### src/rtl/lcd_cmd_engine.sv
// lcd_cmd_engine
//   Hardware HD44780 driver that sits behind the CPU's memory-mapped LCD
//   register. It runs the power-on wait and init sequence on its own, then
//   turns every REQ toggle into one timed write cycle (setup, EN pulse, hold,
//   execution wait). One further request can wait in a pending slot; any
//   request beyond that is dropped and flagged as overflow.
//
// Ports
//   i_clk         system clock, rising edge
//   i_rst_n       asynchronous active-low reset
//   i_lcd_reg     LSU register: [31] ON, [30] REQ toggle, [29] OVF_CLR,
//                 [9] RS, [7:0] DATA
//   o_lcd_status  [0] busy, [1] pending, [2] init_done, [3] overflow,
//                 [15:8] done_cnt, all other bits 0
//   o_lcd_on      i_lcd_reg[31] delayed by one cycle
//   o_lcd_en      LCD enable strobe
//   o_lcd_rs      LCD register select
//   o_lcd_rw      tied 0, the controller only writes
//   o_lcd_data    LCD data bus
module lcd_cmd_engine #(
  parameter int unsigned T_POR       = 750000,
  parameter int unsigned T_SETUP     = 4,
  parameter int unsigned T_PULSE     = 25,
  parameter int unsigned T_HOLD      = 4,
  parameter int unsigned T_EXEC      = 2500,
  parameter int unsigned T_EXEC_LONG = 100000
) (
  input  logic        i_clk,
  input  logic        i_rst_n,
  input  logic [31:0] i_lcd_reg,
  output logic [31:0] o_lcd_status,
  output logic        o_lcd_on,
  output logic        o_lcd_en,
  output logic        o_lcd_rs,
  output logic        o_lcd_rw,
  output logic [7:0]  o_lcd_data
);

  function automatic int unsigned max_u(input int unsigned a, input int unsigned b);
    return (a > b) ? a : b;
  endfunction

  localparam int unsigned T_MAX = max_u(max_u(max_u(T_POR, T_SETUP), max_u(T_PULSE, T_HOLD)),
                                        max_u(T_EXEC, T_EXEC_LONG));
  localparam int unsigned TW    = $clog2(T_MAX + 1);

  typedef enum logic [2:0] {
    POR_WAIT,
    IDLE,
    SETUP,
    PULSE,
    HOLD,
    EXEC
  } state_t;

  function automatic logic [7:0] init_cmd(input logic [1:0] idx);
    case (idx)
      2'd0:    return 8'h38;
      2'd1:    return 8'h0C;
      2'd2:    return 8'h01;
      default: return 8'h06;
    endcase
  endfunction

  state_t          state_q, state_d;
  logic [TW-1:0]   timer_q, timer_d, timer_lim;
  logic [1:0]      init_idx_q, init_idx_d;
  logic            init_done_q, init_done_d;
  logic            tog_q;
  logic            pend_valid_q, pend_valid_d;
  logic            pend_rs_q, pend_rs_d;
  logic [7:0]      pend_data_q, pend_data_d;
  logic            ovf_q, ovf_d;
  logic [7:0]      done_cnt_q, done_cnt_d;
  logic            cmd_rs_q, cmd_rs_d;
  logic [7:0]      cmd_data_q, cmd_data_d;
  logic            en_q;
  logic            on_q;
  logic            busy_q;

  logic            evt;
  logic            evt_taken;
  logic            slot_free;
  logic            ovf_set;
  logic            timer_done;
  logic            long_cmd;

  logic            unused_bits;
  assign unused_bits = ^{i_lcd_reg[28:10], i_lcd_reg[8]};

  assign evt      = i_lcd_reg[30] ^ tog_q;
  assign long_cmd = !cmd_rs_q && (cmd_data_q == 8'h01 || cmd_data_q == 8'h02 ||
                                  cmd_data_q == 8'h03);

  // The per-state timer counts up from 0 after entry and expires on the
  // state's last cycle, so a state lasts exactly its T_* cycles and the
  // reset value 0 is already the correct start of the power-on wait.
  always_comb begin
    timer_lim = '0;
    case (state_q)
      POR_WAIT: timer_lim = TW'(T_POR - 1);
      SETUP:    timer_lim = TW'(T_SETUP - 1);
      PULSE:    timer_lim = TW'(T_PULSE - 1);
      HOLD:     timer_lim = TW'(T_HOLD - 1);
      EXEC:     timer_lim = long_cmd ? TW'(T_EXEC_LONG - 1) : TW'(T_EXEC - 1);
      default:  timer_lim = '0;
    endcase
  end

  assign timer_done = (timer_q == timer_lim);

  always_comb begin
    state_d      = state_q;
    init_idx_d   = init_idx_q;
    init_done_d  = init_done_q;
    pend_valid_d = pend_valid_q;
    pend_rs_d    = pend_rs_q;
    pend_data_d  = pend_data_q;
    done_cnt_d   = done_cnt_q;
    cmd_rs_d     = cmd_rs_q;
    cmd_data_d   = cmd_data_q;
    evt_taken    = 1'b0;
    slot_free    = !pend_valid_q;
    ovf_set      = 1'b0;

    case (state_q)
      POR_WAIT: begin
        if (timer_done) begin
          state_d    = SETUP;
          cmd_rs_d   = 1'b0;
          cmd_data_d = init_cmd(2'd0);
        end
      end
      IDLE: begin
        if (evt) begin
          state_d    = SETUP;
          cmd_rs_d   = i_lcd_reg[9];
          cmd_data_d = i_lcd_reg[7:0];
          evt_taken  = 1'b1;
        end
      end
      SETUP: if (timer_done) state_d = PULSE;
      PULSE: if (timer_done) state_d = HOLD;
      HOLD:  if (timer_done) state_d = EXEC;
      EXEC: begin
        if (timer_done) begin
          if (!init_done_q && init_idx_q != 2'd3) begin
            state_d    = SETUP;
            init_idx_d = init_idx_q + 2'd1;
            cmd_rs_d   = 1'b0;
            cmd_data_d = init_cmd(init_idx_q + 2'd1);
          end else begin
            if (init_done_q) done_cnt_d = done_cnt_q + 8'd1;
            init_done_d = 1'b1;
            // Chain straight into the next command with no idle cycle.
            if (pend_valid_q) begin
              state_d      = SETUP;
              cmd_rs_d     = pend_rs_q;
              cmd_data_d   = pend_data_q;
              pend_valid_d = 1'b0;
              slot_free    = 1'b1;
            end else if (evt) begin
              state_d    = SETUP;
              cmd_rs_d   = i_lcd_reg[9];
              cmd_data_d = i_lcd_reg[7:0];
              evt_taken  = 1'b1;
            end else begin
              state_d = IDLE;
            end
          end
        end
      end
      default: state_d = POR_WAIT;
    endcase

    if (evt && !evt_taken) begin
      if (slot_free) begin
        pend_valid_d = 1'b1;
        pend_rs_d    = i_lcd_reg[9];
        pend_data_d  = i_lcd_reg[7:0];
      end else begin
        ovf_set = 1'b1;
      end
    end

    // A drop in the same cycle as OVF_CLR keeps overflow set.
    ovf_d = ovf_set ? 1'b1 : (i_lcd_reg[29] ? 1'b0 : ovf_q);

    timer_d = (state_d != state_q || state_q == IDLE) ? '0 : timer_q + TW'(1);
  end

  always_ff @(posedge i_clk or negedge i_rst_n) begin
    if (!i_rst_n) begin
      state_q      <= POR_WAIT;
      timer_q      <= '0;
      init_idx_q   <= '0;
      init_done_q  <= 1'b0;
      tog_q        <= 1'b0;
      pend_valid_q <= 1'b0;
      pend_rs_q    <= 1'b0;
      pend_data_q  <= '0;
      ovf_q        <= 1'b0;
      done_cnt_q   <= '0;
      cmd_rs_q     <= 1'b0;
      cmd_data_q   <= '0;
      en_q         <= 1'b0;
      on_q         <= 1'b0;
      busy_q       <= 1'b0;
    end else begin
      state_q      <= state_d;
      timer_q      <= timer_d;
      init_idx_q   <= init_idx_d;
      init_done_q  <= init_done_d;
      tog_q        <= i_lcd_reg[30];
      pend_valid_q <= pend_valid_d;
      pend_rs_q    <= pend_rs_d;
      pend_data_q  <= pend_data_d;
      ovf_q        <= ovf_d;
      done_cnt_q   <= done_cnt_d;
      cmd_rs_q     <= cmd_rs_d;
      cmd_data_q   <= cmd_data_d;
      en_q         <= (state_d == PULSE);
      on_q         <= i_lcd_reg[31];
      busy_q       <= (state_d != IDLE);
    end
  end

  assign o_lcd_status = {16'h0000, done_cnt_q, 4'h0, ovf_q, init_done_q, pend_valid_q, busy_q};
  assign o_lcd_on     = on_q;
  assign o_lcd_en     = en_q;
  assign o_lcd_rs     = cmd_rs_q;
  assign o_lcd_rw     = 1'b0;
  assign o_lcd_data   = cmd_data_q;

endmodule
### config.mk
export PLATFORM = asap7
export DESIGN_NAME = lcd_cmd_engine
export DESIGN_NICKNAME = d
export VERILOG_FILES = /design/src/rtl/lcd_cmd_engine.sv
export SDC_FILE = /design/constraint.sdc
export NUM_CORES = 1
export LEC_CHECK = 0
export ABC_AREA = 1
export BUFFER_PORTS_ARGS = -buffer_cell BUFx2_ASAP7_75t_R
export CAP_MARGIN = 20
export CORE_MARGIN = 1
export CORE_UTILIZATION = 45
export CORNER = WC
export DETAILED_ROUTE_END_ITERATION = 7
export PLACE_DENSITY = 0.74
export SETUP_SLACK_MARGIN = 10.0
export SYNTH_ARGS = -nofsm -noshare
export SYNTH_HDL_FRONTEND = slang
export SYNTH_SLANG_ARGS = --single-unit
export TNS_END_PERCENT = 10
### constraint.sdc
# times in ps, capacitances in fF
create_clock -name i_clk -period 685 [get_ports i_clk]
set_input_delay 137 -clock i_clk [delete_from_list [all_inputs] [get_ports i_clk]]
set_output_delay 137 -clock i_clk [all_outputs]
set_load 0.5 [all_outputs]
==> run_results.csv, run 1 <==
group,metric,value,unit
outcome,status,"completed",
setup_path,crit_path_end_kind,"flop",
timing,worst_pin_slew,206,ps
cts,cts_sinks,58,
timing,hold_viol,0,
synthesis,syn_area_per_cell,0.143,µm²
floorplan,die_x,14.2,µm
route,detail-route-antenna-nets,0,
synthesis,synth.most_common_cell,"INVx1",
power_and_ir_drop,power_switching,34.6,µW
timing,layout_min_cycle_time,647,ps
floorplan,fp.dieH,14.2,µm
cts,cts_htree_levels,3,
route,drcViolationCount,0,
route,vias,4080,
power_and_ir_drop,p_leak,0.934,µW
finish,fill_cells,744,
synthesis,synth.area.top_cells,"DFFASRHQNx1, NOR3x2, NOR2x1",
cts,clockRootBuffer,"BUFx4",
cts,clkLatencyLatePin,89,ps
setup_path,worstPathMaxFanout,10,
synthesis,netlist_area,66.5,µm²
setup_path,reg2reg_slack,38,ps
setup_path,timing.rr.start,"state_q[1]",
synthesis,yosys.cell_types.count,44,
finish,final_layout_size_suffix_gt1_frac,0.289,
power_and_ir_drop,power.share.sequential,0.385,
synthesis,ys_seq_area_frac,0.331,
finish,diodes,0,
run,maxCapViolCount,0,
worst_hold_path,hp-class,"in -> reg",
floorplan,design.die.area,200,µm²
cts,clk_pin_slew,30,ps
place,post_dp_cell_area,72.0,µm²
synthesis,ys_ff_latch,58,
setup_path,crit_start,"state_q[1]",
power_and_ir_drop,power_frac_comb,0.089,
power_and_ir_drop,switching_share,0.266,
global_routing,grt_overflow,0,
global_routing,grt_use_total,0.0720,
power_and_ir_drop,power_density,1740,nW/µm²
setup_path,setup.worst_path.class,"reg -> reg",
cts,cts_tree,"done",
timing,setup_violations,0,
setup_path,critPathCapture,"done_cnt_q[5]",
synthesis,synth_top_area_cell,"DFFASRHQNx1",
route,firstDrtPassIters,4,
cts,cts_buffer_depth,2,
timing,maxSlewViolCount,0,
power_and_ir_drop,internal_power,94.5,µW
worst_hold_path,min_path_cells,1,
timing,fin_crit_sh,0.944,
timing,relSlewSlack,0.356,
finish,nNetsFinal,614,
place,dp.cells,648,
global_routing,grt_pass1_wl,1.84,mm
global_routing,busiest_layer,"M2",
synthesis,yosys_warnings,1,
route,wl,1.10,mm
worst_hold_path,hp-start,"i_lcd_reg[31]",
synthesis,synth-async-reset-ratio,1.00,
floorplan,start_util,0.463,
global_routing,grt_max_degree,43,
place,gp_congestion,0.575,
route,viasPerCell,6.07,
setup_path,cp_data_required_time,740,ps
finish,finalInstanceArea,74.8,µm²
timing,rsz0062_at_grt,"false",
global_routing,first_global_vias,3983,
floorplan,pin_count,78,
floorplan,row_count,44,
global_routing,gr-usage-m3,0.139,
place,hpwl,867,µm
timing,clock.fmax,1550,MHz
setup_path,rr_worst_depth,15,
place,port_buffers,36,
synthesis,yosys_most_used_dff,"DFFASRHQNx1",
synthesis,synth_commonest_cells,"INVx1, DFFASRHQNx1, NOR2x1",
route,drt_first_iter_violations,67,
finish,instances_no_fill,672,
finish,area_delta_synth_final,12.4,%
synthesis,synth_top_cell_area_share,0.331,
timing,worst_clock_skew,6.68,ps
setup_path,r2r-end,"done_cnt_q[5]",
global_routing,grt.m2_usage,0.162,
floorplan,core_area,144,µm²
power_and_ir_drop,clockPowerShare,0.526,
cts,cts_buffers,9,
power_and_ir_drop,peakVddDrop,0.000699,V
route,wl_per_cell,1.63,µm
setup_path,cp.arrival,702,ps
synthesis,synth_cells,466,
cts,cts.hold.buffers_added,0,
global_routing,use_m4,0.0252,
setup_path,start_kind,"flop",
through the flow:
step	total power (µW)	hold WS [ps]	worst slack, ps	utilization	TNS (ps)
floorplan	60.1	78.8	99.2	-	0
global placement	62.0	81.2	3.02	0.501	0
detailed placement	62.2	83.4	-2.94	0.501	-2.94
CTS	131	42.8	20.2	0.515	0
global route	135	38.9	10.4	0.520	0
finish	130	45.8	38.2	0.520	0
flip-flops by register name, summed over array words and instances (netlist names):
name / count
init_idx_q: 2
o_lcd_data: 8
o_lcd_on: 1
state_q: 3
init_done_q: 1
done_cnt_q: 8
tog_q: 1
pend_data_q: 8
o_lcd_rs: 1
pend_rs_q: 1
o_lcd_en: 1
timer_q: 20
pend_valid_q: 1
ovf_q: 1
busy_q: 1
cell usage in the layout (no fill, tap or decap), types with 6 or more instances in the layout:
master	instances
INVx1	62
DFFASRHQNx1	58
TIEHIx1	58
BUFx2	58
NOR2x1	53
NAND2x1	52
AO21x1	28
OAI21x1	27
XOR2x2	24
TIELOx1	21
NOR3x2	20
AND2x2	12
NAND3x1	12
AO32x1	10
AOI21x1	9
BUFx4	9
AND3x1	7
BUFx3	6
area by class of cell:
class	count	area [µm²]	area share
flip-flops and latches	58	22.0	0.294
clock buffers	15	1.95	0.0261
inverters	67	3.19	0.0427
well taps	88	2.57	0.0343
tie cells	79	3.46	0.0462
multi-input cells	297	36.3	0.485
repair buffers	68	5.35	0.0716
layer usage:
layer | part of all wire | wire [µm] | vias to the layer above
M4 | 0.082 | 90 | 50
M3 | 0.49 | 537 | 150
M1 | - | - | 1589
M2 | 0.38 | 419 | 2291
M5 | 0.044 | 48 | 0
M7 | 0 | 0 | -
M6 | 0 | 0 | 0
critical path, stage by stage, from the launching register on:
cell         delay, ps
DFFASRHQNx1        100
BUFx3               42
INVx5               13
NOR2x2              17
NAND2x2             48
INVx4               31
OAI21x1             27
NAND2x1             30
XOR2x2              52
NAND3x1             36
NOR2x2              43
NAND2x1             29
OR3x1               33
BUFx2               62
NAND2x1             29
OAI21x1             15
logic make-up after synthesis:
kind of cell	after synthesis	share of synthesized area
and+or+nand+nor	183	0.337
buffers and inverters	109	0.123
AOI/OAI and AO/OA	85	0.139
DFF	58	0.331
xor gates and xnor gates	29	0.0699
other	2	0.00132
power by group through the flow:
stage,sequential (µW),combinational (µW),clock [µW]
3_5_place_dp,51.4,10.8,0
5_1_grt,50.0,12.4,72.5
4_1_cts,50.0,10.8,69.9
2_1_floorplan,51.4,8.74,0
3_3_place_gp,51.4,10.7,0
6_report,50.0,11.6,68.4
worst min-delay path by stage:
stage,endpoint,slack [ps]
after detailed placement,pend_data_q[6],83
after global routing,o_lcd_on,39
after CTS,o_lcd_on,43
after floorplan,ovf_q,79
final,o_lcd_on,46
after global placement,pend_rs_q,81
what timing repair did:
item	CTS	global route
resized for setup	1	4
setup buffers	0	9
pin swaps	0	1
setup endpoints to repair	7	34
Note: power is estimated with default switching activity, not from simulation.
==> run 2, diff against run 1 <==
RECOVER_POWER = 50   (was unset)
==> run 2 against run 1 <==
Against the previous run: clock skew stayed put; die area did not move; count of clock-buffer cells in the layout unchanged; utilization barely moved; final area barely moved; via count unchanged; power hardly changed; sequential power hardly changed; global-route usage unchanged; routed wire length unchanged; critical path type unchanged; highest routed layer unchanged.
==> run_results.csv, run 2 (synthesized netlist as in run 1, its figures left out) <==
group,metric,value,unit
outcome,status,"completed",
global_routing,busiest_layer,"M2",
global_routing,first_global_vias,3983,
power_and_ir_drop,power.share.sequential,0.385,
global_routing,gr-usage-m3,0.139,
route,viasPerCell,6.07,
power_and_ir_drop,power_density,1740,nW/µm²
worst_hold_path,hp-start,"i_lcd_reg[31]",
global_routing,use_m4,0.0252,
floorplan,core_area,144,µm²
finish,fill_cells,745,
worst_hold_path,hp-class,"in -> reg",
global_routing,grt_use_total,0.0720,
timing,rsz0062_at_grt,"false",
setup_path,crit_path_end_kind,"flop",
setup_path,crit_top_cell,"NAND2x1",
setup_path,cp_data_required_time,740,ps
finish,nNetsFinal,614,
power_and_ir_drop,power_switching,34.6,µW
setup_path,crit_chain,"BUFx3 -> INVx5 -> NOR2x2 -> NAND2x2 -> INVx4 -> OAI21x1 -> NAND2x1 -> XOR2x2 -> NAND3x1 -> NOR2x2 -> NAND2x1 -> OR3x1 -> BUFx2 -> NAND2x1 -> OAI21x1",
cts,cts_htree_levels,3,
finish,layout.area.seq,22.0,µm²
setup_path,cp.depth,15,
route,wl_per_cell,1.63,µm
place,gp_congestion,0.575,
timing,setup_ws,38.2,ps
cts,cts_buffer_depth,2,
setup_path,cpLargestDelayFamily,"simple AND/OR/NAND/NOR gates",
power_and_ir_drop,switching_share,0.266,
finish,mostFrequentLayoutCells,"INVx1, BUFx2, DFFASRHQNx1, TIEHIx1, NOR2x1",
power_and_ir_drop,peakVddDrop,0.000699,V
finish,multi_input_area,36.3,µm²
route,drcViolationCount,0,
setup_path,timing.rr.start,"state_q[1]",
route,firstDrtPassIters,4,
finish,layout_commonest_cell,"INVx1",
setup_path,crit_buf_inv,4,
finish,diodes,0,
global_routing,grt.m2_usage,0.162,
cts,cts.hold.buffers_added,0,
cts,cts_sinks,58,
cts,clk_pin_slew,30,ps
run,maxCapViolCount,0,
setup_path,max_stage_delay,100,ps
floorplan,die_x,14.2,µm
finish,final_layout_size_suffix_gt1_frac,0.289,
cts,cts_tree,"done",
timing,relSlewSlack,0.0817,
place,port_buffers,36,
finish,largest_register,"timer_q",
timing,hold_ws,45.8,ps
finish,area_delta_synth_final,12.4,%
finish,largest_reg_flops,20,
timing,setup_violations,0,
floorplan,fp.dieH,14.2,µm
setup_path,critPathCapture,"done_cnt_q[5]",
cts,cts_buffers,9,
place,dp_slack,-2.94,ps
setup_path,worstPathMaxFanout,10,
global_routing,grt_pass1_wl,1.84,mm
floorplan,design.die.area,200,µm²
floorplan,row_count,44,
place,hpwl,867,µm
setup_path,r2r-end,"done_cnt_q[5]",
timing,worst_clock_skew,6.68,ps
floorplan,pin_count,78,
power_and_ir_drop,clockPowerShare,0.526,
setup_path,crit_slowest_cell,"DFFASRHQNx1",
cts,clkLatencyLatePin,89,ps
timing,layout_min_cycle_time,647,ps
timing,fin_crit_sh,0.944,
global_routing,grt_max_degree,43,
power_and_ir_drop,power_frac_comb,0.089,
setup_path,rr_worst_depth,15,
setup_path,cp.arrival,702,ps
cts,clockRootBuffer,"BUFx4",
setup_path,reg2reg_slack,38,ps
global_routing,grt_overflow,0,
timing,clock.fmax,1550,MHz
floorplan,start_util,0.463,
route,drt_first_iter_violations,67,
power_and_ir_drop,internal_power,94.5,µW
route,wl,1.10,mm
route,vias,4080,
route,detail-route-antenna-nets,0,
timing,worst_pin_slew,294,ps
setup_path,setup.worst_path.class,"reg -> reg",
setup_path,crit_start,"state_q[1]",
timing,hold_viol,0,
setup_path,start_kind,"flop",
power_and_ir_drop,p_leak,0.933,µW
timing,maxSlewViolCount,0,
run 2: changes by cell type in the layout (fill, tap and decap cells not counted):
cell   delta
BUFx2     +1
BUFx3     -1
run 2: layout make-up:
class,instances,share of cell area
inverters,67,0.0427
well taps,88,0.0343
multi-input cells,297,0.485
flip-flops and latches,58,0.294
repair buffers,68,0.0714
tie cells,79,0.0462
clock buffers,15,0.0261
run 2: how the worst min path moves through the flow:
stage	cells after the start	endpoint
floorplan	1	ovf_q
global placement	1	pend_rs_q
detailed placement	1	pend_data_q[6]
CTS	1	o_lcd_on
global route	1	o_lcd_on
finish	1	o_lcd_on
run 2: timing repair:
item                                    CTS  global route
pin swaps                                 0             1
resized for setup                         1             4
gates cloned                              0             0
endpoints found under the setup margin    7            34
setup buffers                             0             9
run 2: layer usage:
layer / routed length, µm / up-vias
M7: 0 / -
M6: 0 / 0
M5: 48 / 0
M4: 90 / 50
M3: 537 / 150
M2: 419 / 2291
M1: - / 1589
run 2: worst register-to-register path, stage delays in order (launching register included):
cell and delay [ps]:
DFFASRHQNx1 100, BUFx3 42, INVx5 13, NOR2x2 17, NAND2x2 48, INVx4 32, OAI21x1 28, NAND2x1 30
XOR2x2 52, NAND3x1 36, NOR2x2 43, NAND2x1 31, OR3x1 33, BUFx2 62, NAND2x1 30, OAI21x1 16
run 2: metrics by stage:
| step | std cells | TNS, ps | utilization | power (µW) | cell area [µm²] |
|---|---|---|---|---|---|
| final | 672 | 0 | 0.520 | 130 | 74.8 |
| after global routing | 672 | 0 | 0.520 | 135 | 74.8 |
| after CTS | 663 | 0 | 0.515 | 131 | 74.0 |
| after detailed placement | 648 | -2.94 | 0.501 | 62.2 | 72.0 |
| after global placement | 648 | 0 | 0.501 | 62.0 | 72.0 |
| after floorplan | 543 | 0 | - | 60.1 | 69.9 |
run 2: power groups by stage:
| stage | Combinational [µW] | Sequential [µW] | Clock, µW |
|---|---|---|---|
| after detailed placement | 10.8 | 51.4 | 0 |
| after global placement | 10.7 | 51.4 | 0 |
| after floorplan | 8.74 | 51.4 | 0 |
| after global routing | 12.4 | 50.0 | 72.5 |
| after CTS | 10.8 | 50.0 | 69.9 |
| final | 11.5 | 50.0 | 68.4 |
==> run 3, diff against run 2 <==
PLACE_DENSITY = unset   (was 0.74)
PLACE_DENSITY_LB_ADDON = 0.1   (was unset)
==> run 3 against run 2 <==
Against the previous run: final area shrank 0.60%; clock skew hardly changed; largest power group unchanged; power is 3.3% lower; fmax down 0.90%; utilization fell by 0.31 points; die area unchanged; routed wire length is 3.3% higher; sequential power about the same.
==> run_results.csv, run 3 (synthesized netlist as in run 1, its figures left out) <==
group,metric,value,unit
power_and_ir_drop,internal_power,87.7,µW
route,wl_m2,478,µm
power_and_ir_drop,power.share.sequential,0.397,
timing,worst_clock_skew,6.69,ps
power_and_ir_drop,peakVddDrop,0.000576,V
setup_path,crit_path_end_kind,"flop",
cts,clkLatencyLatePin,91,ps
cts,cts_buffers,9,
place,dp_slack,-0.312,ps
timing,hold_viol,0,
place,port_buffers,36,
route,drcViolationCount,0,
route,route.m4.wl,74,µm
route,viasPerCell,6.10,
finish,fill_cells,818,
worst_hold_path,min_path_cells,1,
global_routing,grt_use_total,0.0745,
power_and_ir_drop,p_leak,0.930,µW
route,detail-route-antenna-nets,0,
setup_path,cp.arrival,711,ps
floorplan,fp.dieH,14.2,µm
floorplan,row_count,44,
setup_path,setup.worst_path.class,"reg -> reg",
floorplan,core_area,144,µm²
place,hpwl,878,µm
finish,final_layout_size_suffix_gt1_frac,0.283,
cts,cts_tree,"done",
timing,worst_pin_slew,292,ps
global_routing,first_global_vias,3904,
global_routing,grt_overflow,0,
route,wl,1.13,mm
power_and_ir_drop,power_frac_comb,0.087,
route,wl_per_cell,1.69,µm
cts,cts_sinks,58,
finish,diodes,0,
outcome,status,"completed",
place,gp_congestion,0.551,
finish,largest_reg_flops,20,
finish,largest_register,"timer_q",
power_and_ir_drop,power_switching,37.1,µW
setup_path,worstPathMaxFanout,9,
timing,rsz0062_at_grt,"false",
setup_path,start_kind,"flop",
route,drt_first_iter_violations,84,
power_and_ir_drop,power_density,1690,nW/µm²
setup_path,cp_data_required_time,743,ps
floorplan,pin_count,78,
floorplan,die_x,14.2,µm
cts,cts_htree_levels,3,
cts,clockRootBuffer,"BUFx4",
worst_hold_path,hp-class,"in -> reg",
timing,setup_violations,0,
power_and_ir_drop,switching_share,0.295,
timing,clock.fmax,1530,MHz
global_routing,grt_pass1_wl,1.87,mm
floorplan,design.die.area,200,µm²
finish,nNetsFinal,609,
timing,layout_min_cycle_time,653,ps
finish,fin_util,0.517,
finish,layout_commonest_cell,"INVx1",
route,wl_m3,539,µm
timing,maxSlewViolCount,0,
floorplan,start_util,0.463,
global_routing,grt_max_degree,42,
timing,setup_ws,32.3,ps
power_and_ir_drop,clockPowerShare,0.515,
timing,relSlewSlack,0.0860,
run,maxCapViolCount,0,
timing,fin_crit_sh,0.953,
setup_path,rr_worst_depth,15,
route,firstDrtPassIters,3,
route,vias,4076,
cts,clk_pin_slew,30,ps
finish,area_delta_synth_final,11.7,%
finish,mostFrequentLayoutCells,"INVx1, DFFASRHQNx1, TIEHIx1",
cts,cts_buffer_depth,2,
run 3: timing repair:
action                                 CTS  global route
hold buffers                             0             0
setup buffers                            2             4
setup endpoints to repair               19            29
resized for setup                        0            10
pin swaps                                0             1
endpoints found under the hold margin    0             0
run 3: final timing paths:
path	slack, ps	startpoint	end
worst max-delay path	32	state_q[0]	timer_q[3]
worst min register to register	82	pend_data_q[6]	pend_data_q[6]
worst min-delay path	44	i_lcd_reg[31]	o_lcd_on
worst max register to register	32	state_q[0]	timer_q[3]
max in group asynchronous	402	i_rst_n	timer_q[7]
min in group asynchronous	97	i_rst_n	pend_rs_q
run 3: area by class of cell:
type	count	area, µm²	area share
Timing Repair Buffer	63	5.03	0.0677
Multi-Input combinational cell	297	36.3	0.488
Inverter	67	3.18	0.0428
Clock inverter	3	0.219	0.00294
Tap cell	88	2.57	0.0345
Sequential cell	58	22.0	0.296
Clock buffer	13	1.60	0.0216
Tie cell	79	3.46	0.0465
run 3: metrics by stage:
stage | setup TNS [ps] | power [µW] | cell area (µm²) | instances | hold slack (ps)
after floorplan | 0 | 60.1 | 69.9 | 543 | 78.8
after global placement | 0 | 62.1 | 71.9 | 646 | 81.5
after detailed placement | -0.312 | 62.2 | 71.9 | 646 | 82.2
after CTS | 0 | 127 | 73.8 | 664 | 40.5
after global routing | 0 | 131 | 74.3 | 668 | 36.6
final | 0 | 126 | 74.3 | 668 | 44.5
run 3: metal layers:
metal	share of wire	up-vias	track usage
M7	0	-	0
M6	0	0	0
M5	0.034	0	0.0286
M4	0.065	38	0.0238
M3	0.48	148	0.142
M2	0.42	2308	0.171
M1	-	1582	-
run 3: worst max-delay path: stages (launching register included):
cell	delay, ps
DFFASRHQNx1	121
BUFx2	52
INVx4	24
AND3x1	51
INVx1	29
OAI21x1	23
NOR2x1	23
XOR2x2	50
INVx1	18
NOR2x1	23
NAND2x2	32
AOI21x1	21
NAND2x1	30
AOI21x1	27
BUFx5	68
NOR3x2	22
run 3: power by group through the flow:
stage / Clock [µW] / Combinational [µW] / Sequential, µW
finish: 64.8 / 10.9 / 50.0
global route: 68.9 / 11.8 / 50.0
CTS: 66.3 / 10.8 / 50.0
detailed placement: 0 / 10.8 / 51.4
global placement: 0 / 10.7 / 51.4
floorplan: 0 / 8.74 / 51.4
